==> src/rtl/debouncer_pkg.sv <==
// Shared constants and width helpers for the debouncer channel and array.
package debouncer_pkg;

    // Released pin level for pull-up style buttons.
    localparam logic IDLE_LEVEL_DEFAULT = 1'b1;

    // Bits needed to hold the values 0..max_count inclusive.
    function automatic int unsigned count_width(input int unsigned max_count);
        return (max_count < 1) ? 1 : $clog2(max_count + 1);
    endfunction

endpackage

==> src/rtl/debouncer_ch.sv <==
// One debounced channel: synchroniser, stability filter, press/release
// edge pulses and long-press detection.
module debouncer_ch
    import debouncer_pkg::*;
#(
    parameter int unsigned STABLE_CYCLES = 10,
    parameter int unsigned SYNC_STAGES   = 2,
    parameter int unsigned LONG_CYCLES   = 100,
    parameter logic        IDLE_LEVEL    = IDLE_LEVEL_DEFAULT
) (
    input  logic clk,
    input  logic RSTn,
    input  logic button_in,
    output logic button_out,
    output logic press_pulse,
    output logic release_pulse,
    output logic long_pulse,
    output logic held_long
);

    localparam int unsigned CW = count_width(STABLE_CYCLES);
    localparam int unsigned HW = count_width(LONG_CYCLES);
    localparam logic [CW-1:0] CNT_LAST  = CW'(STABLE_CYCLES - 1);
    localparam logic [HW-1:0] HOLD_LAST = HW'(LONG_CYCLES - 1);
    localparam logic [HW-1:0] HOLD_MAX  = HW'(LONG_CYCLES);

    logic [SYNC_STAGES-1:0] sync_q;
    logic [CW-1:0]          cnt;
    logic [HW-1:0]          hold;
    logic                   sync_out;
    logic                   flip;
    logic                   active;

    assign sync_out = sync_q[SYNC_STAGES-1];
    assign flip     = (sync_out != button_out) && (cnt == CNT_LAST);
    assign active   = (button_out != IDLE_LEVEL);

    // Metastability chain; reset to the released level so release is silent.
    always_ff @(posedge clk or negedge RSTn) begin
        if (!RSTn) begin
            sync_q <= {SYNC_STAGES{IDLE_LEVEL}};
        end else begin
            sync_q <= {sync_q[SYNC_STAGES-2:0], button_in};
        end
    end

    // Stability filter: output follows only after an unbroken mismatch run.
    always_ff @(posedge clk or negedge RSTn) begin
        if (!RSTn) begin
            cnt           <= '0;
            button_out    <= IDLE_LEVEL;
            press_pulse   <= 1'b0;
            release_pulse <= 1'b0;
        end else begin
            press_pulse   <= 1'b0;
            release_pulse <= 1'b0;
            if (flip) begin
                button_out    <= sync_out;
                cnt           <= '0;
                press_pulse   <= (sync_out != IDLE_LEVEL);
                release_pulse <= (sync_out == IDLE_LEVEL);
            end else if (sync_out != button_out) begin
                cnt <= cnt + CW'(1);
            end else begin
                cnt <= '0;
            end
        end
    end

    // Hold timer: counts active cycles from the press cycle, saturates at the
    // long-press threshold and clears on the release edge.
    always_ff @(posedge clk or negedge RSTn) begin
        if (!RSTn) begin
            hold       <= '0;
            long_pulse <= 1'b0;
            held_long  <= 1'b0;
        end else begin
            long_pulse <= 1'b0;
            if (flip) begin
                hold      <= '0;
                held_long <= 1'b0;
            end else if (active && (hold != HOLD_MAX)) begin
                hold <= hold + HW'(1);
                if (hold == HOLD_LAST) begin
                    long_pulse <= 1'b1;
                    held_long  <= 1'b1;
                end
            end
        end
    end

endmodule

==> src/rtl/debouncer_array.sv <==
// N_CH independent debounced button channels sharing one clock and reset.
module debouncer_array
    import debouncer_pkg::*;
#(
    parameter int unsigned N_CH          = 4,
    parameter int unsigned STABLE_CYCLES = 10,
    parameter int unsigned SYNC_STAGES   = 2,
    parameter int unsigned LONG_CYCLES   = 100,
    parameter logic        IDLE_LEVEL    = IDLE_LEVEL_DEFAULT
) (
    input  logic            clk,
    input  logic            RSTn,
    input  logic [N_CH-1:0] button_in,
    output logic [N_CH-1:0] button_out,
    output logic [N_CH-1:0] press_pulse,
    output logic [N_CH-1:0] release_pulse,
    output logic [N_CH-1:0] long_pulse,
    output logic [N_CH-1:0] held_long
);

    // One fully independent filter per channel; no shared state.
    for (genvar i = 0; i < N_CH; i++) begin : g_ch
        debouncer_ch #(
            .STABLE_CYCLES (STABLE_CYCLES),
            .SYNC_STAGES   (SYNC_STAGES),
            .LONG_CYCLES   (LONG_CYCLES),
            .IDLE_LEVEL    (IDLE_LEVEL)
        ) u_ch (
            .clk           (clk),
            .RSTn          (RSTn),
            .button_in     (button_in[i]),
            .button_out    (button_out[i]),
            .press_pulse   (press_pulse[i]),
            .release_pulse (release_pulse[i]),
            .long_pulse    (long_pulse[i]),
            .held_long     (held_long[i])
        );
    end

endmodule

==> config.mk <==
export PLATFORM = asap7
export DESIGN_NAME = debouncer_array
export DESIGN_NICKNAME = d
export VERILOG_FILES = /design/src/rtl/debouncer_pkg.sv /design/src/rtl/debouncer_ch.sv /design/src/rtl/debouncer_array.sv
export SDC_FILE = /design/constraint.sdc
export NUM_CORES = 1
export LEC_CHECK = 0
export BUFFER_PORTS_ARGS = -buffer_cell BUFx2_ASAP7_75t_R
export CAP_MARGIN = 10
export CORE_ASPECT_RATIO = 0.6
export CORE_MARGIN = 1
export CORE_UTILIZATION = 55
export CORNER = TC
export CTS_CLUSTER_SIZE = 12
export DETAILED_ROUTE_END_ITERATION = 8
export PLACE_DENSITY = 0.75
export SYNTH_ARGS = -nofsm -noshare
export SYNTH_HDL_FRONTEND = slang
export SYNTH_HIERARCHICAL = 1
export SYNTH_MINIMUM_KEEP_SIZE = 0
export SYNTH_SLANG_ARGS = --single-unit
export TNS_END_PERCENT = 50
==> constraint.sdc <==
# times in ps, capacitances in fF
create_clock -name clk -period 250 [get_ports clk]
set_clock_uncertainty 20 [all_clocks]
set_input_delay 75 -clock clk [delete_from_list [all_inputs] [get_ports clk]]
set_output_delay 75 -clock clk [all_outputs]
set_load 1 [all_outputs]
==> metrics.yaml <==
r2r-end: "g_ch[2].u_ch/hold[4]$_DFFE_PN0P_"
cts_root_buf: "BUFx4"
die_h_um: 9.275
total_leakage_power_nw: 42.35
clk_transition_reported_paths_ps: 22
gp_congestion: 0.5206
status: "finished with violations"
finalWirelength_um: 734
hold_viol: 1
antenna_cells: 0
drive_above_1_share_pct: 28.44
period_share_pct: 106.6
dr_total_vias: 3144
fin_cells: 488
placed_cells: 457
syn_area_um2: 48.52
path_max_fanout: 2
rr_worst_depth: 6
slew_headroom_pct: 56.81
drt-wirelength-per-cell_um: 1.504
worst_pin_slew_ps: 138.2
final_cell_mix: "72 x DFFASRHQNx1, 72 x TIEHIx1, 52 x INVx1"
cap_violations: 0
yosys.area.top_type: "DFFASRHQNx1"
avgViaCountPerCell: 6.443
grt_pass1_vias: 2808
layout_setup_ws_ps: -16.56
violations: "negative hold slack, negative setup slack"
place_ws_ps: 10.19
die_area_um2: 131.0
p_total_mw: 1.290
ys_seq_area_share_pct: 56.25
synthTopCellsByArea: "DFFASRHQNx1 56%, AND3x1 6.5%, INVx1 4.7%, OR4x1 4.2%, NAND2x1 2.9%"
dp_hpwl_um: 511.8
critPathKind: "reg2out"
first_pass_iters: 4
clock_latency_ps: 63
cp-start-kind: "flop"
ios: 26
hp-class: "in2async"
power_density_mw_per_mm2: 21770
std_cell_rows: 26
drc: 0
grt_max_degree: 73
synthCells: 304
clock-sinks: 72
io_buffers: 25
clock.fmax_mhz: 3751
drt_iter0_markers: 61
yosys_warnings: 36
ys_ff_latch: 72
final_util_pct: 69.80
critPathCapture: "button_out[1]"
start_util_pct: 57.14
nNetsFinal: 437
ir_drop_mv: 4.752
fin_area_um2: 59.27
ys_types: 25
avgSynthCellArea_um2: 0.1596
postRouteAntennaNets: 0
endpoint_kind: "output port"
placed_area_um2: 55.65
overflow: 0
rsz0062_at_grt: "yes"
fin_hold_ws_ps: -0.07451
cts_htree_levels: 3
cts_buffers: 9
period_needed_ps: 266.6
coreArea_um2: 84.91
syn_to_final_growth_pct: 22.15
worstReg2RegStart: "g_ch[2].u_ch/button_out$_DFFE_PN1P_"
fillCellCount: 405
cts_tree: "built"
post-synth-top-area-fraction_pct: 56.25
die_w_um: 14.13
rrSetupSlack_ps: -10
critPathRequiredTime_ps: 155
grt_usage_pct: 7.473
arrival_ps: 172
clock_path_buffers: 2
drv_slew: 0
grt_pass1_wl_mm: 1.265
setup_violations: 7
crit_start: "g_ch[1].u_ch/button_out$_DFFE_PN1P_"
timing repair:
item,in CTS,in global routing
hold buffers,4,0
hold endpoints to repair,4,0
setup endpoints to repair,9,24
resized for setup,13,11
cloned,0,0
pin swaps,0,1
setup buffers,9,3
registers in the layout (all words and copies together) (netlist names):
name,flops
g_ch.u_ch/button_out,4
g_ch.u_ch/cnt,16
g_ch.u_ch/held_long,4
g_ch.u_ch/hold,28
g_ch.u_ch/long_pulse,4
g_ch.u_ch/press_pulse,4
g_ch.u_ch/release_pulse,4
g_ch.u_ch/sync_q,8
per-stage QoR:
stage / hold slack [ps] / TNS, ps
2_1_floorplan: 26.63 / 0
3_3_place_gp: 26.78 / 0
3_5_place_dp: 27.24 / 0
4_1_cts: 5.143 / -78.66
5_1_grt: 1.280 / -168.3
6_report: -0.07451 / -67.53
how the worst min path moves through the flow:
stage	from	to	slack, ps
final	RSTn	g_ch[3].u_ch/hold[4]$_DFFE_PN0P_	-0.07
after global routing	button_in[3]	g_ch[3].u_ch/sync_q[0]$_DFF_PN1_	1
after CTS	button_in[3]	g_ch[3].u_ch/sync_q[0]$_DFF_PN1_	5
after detailed placement	g_ch[1].u_ch/sync_q[0]$_DFF_PN1_	g_ch[1].u_ch/sync_q[1]$_DFF_PN1_	27
after global placement	g_ch[1].u_ch/sync_q[0]$_DFF_PN1_	g_ch[1].u_ch/sync_q[1]$_DFF_PN1_	27
after floorplan	g_ch[0].u_ch/sync_q[0]$_DFF_PN1_	g_ch[0].u_ch/sync_q[1]$_DFF_PN1_	27
area by class of cell:
| cell class | instances | area, µm² | area share [%] |
|---|---|---|---|
| Sequential cell | 72 | 27.29 | 46.05 |
| Multi-Input combinational cell | 168 | 18.08 | 30.50 |
| Timing Repair Buffer | 52 | 4.768 | 8.044 |
| Tie cell | 72 | 3.149 | 5.314 |
| Inverter | 56 | 2.624 | 4.428 |
| Clock buffer | 13 | 1.575 | 2.657 |
| Tap cell | 52 | 1.516 | 2.558 |
| Clock inverter | 3 | 0.2624 | 0.4428 |
critical path: stages (launching register included):
cell         delay, ps
DFFASRHQNx1         76
INVx4               15
BUFx6f              17
cells by family after synthesis:
group           count (synthesis)  share of synthesized area (%)
simple gates                  120                          24.04
xor+xnor                       16                          5.409
flops                          72                          56.25
compound gates                 32                          7.813
buf+inv                        60                          6.130
other cells                     4                         0.3606
layer usage:
| metal | GRT usage (%) | vias up | wire length [µm] |
|---|---|---|---|
| M1 | - | 1199 | - |
| M2 | 17.88 | 1739 | 297 |
| M3 | 13.23 | 183 | 345 |
| M5 | 2.386 | 0 | 19 |
| M7 | 0 | - | 0 |
| M6 | 0 | 0 | 0 |
| M4 | 3.657 | 23 | 72 |
power by group:
group	leakage (nW)	internal, mW	switching [mW]
clock network	2.30	0.121	0.120
logic	28.2	0.284	0.208
registers	11.9	0.434	0.124
Yosys cell counts:
cell and n:
AND3x2 4, TIEHIx1 4, INVx4 4, BUFx3 4, AO21x1 8, DFFASRHQNx1 72
XNOR2x1 4, INVx1 52, OA21x2 12, OR5x1 4, XNOR2x2 4, NOR2x1 4
AND2x2 8, OR3x1 8, AND4x1 8, XOR2x2 8, AND2x4 4, OA211x2 4
AND4x2 4, OR4x1 20, NAND2x1 16, AOI22x1 4, AOI221x1 4, NAND2x2 4
AND3x1 36
Note: power is estimated with default switching activity, not from simulation.
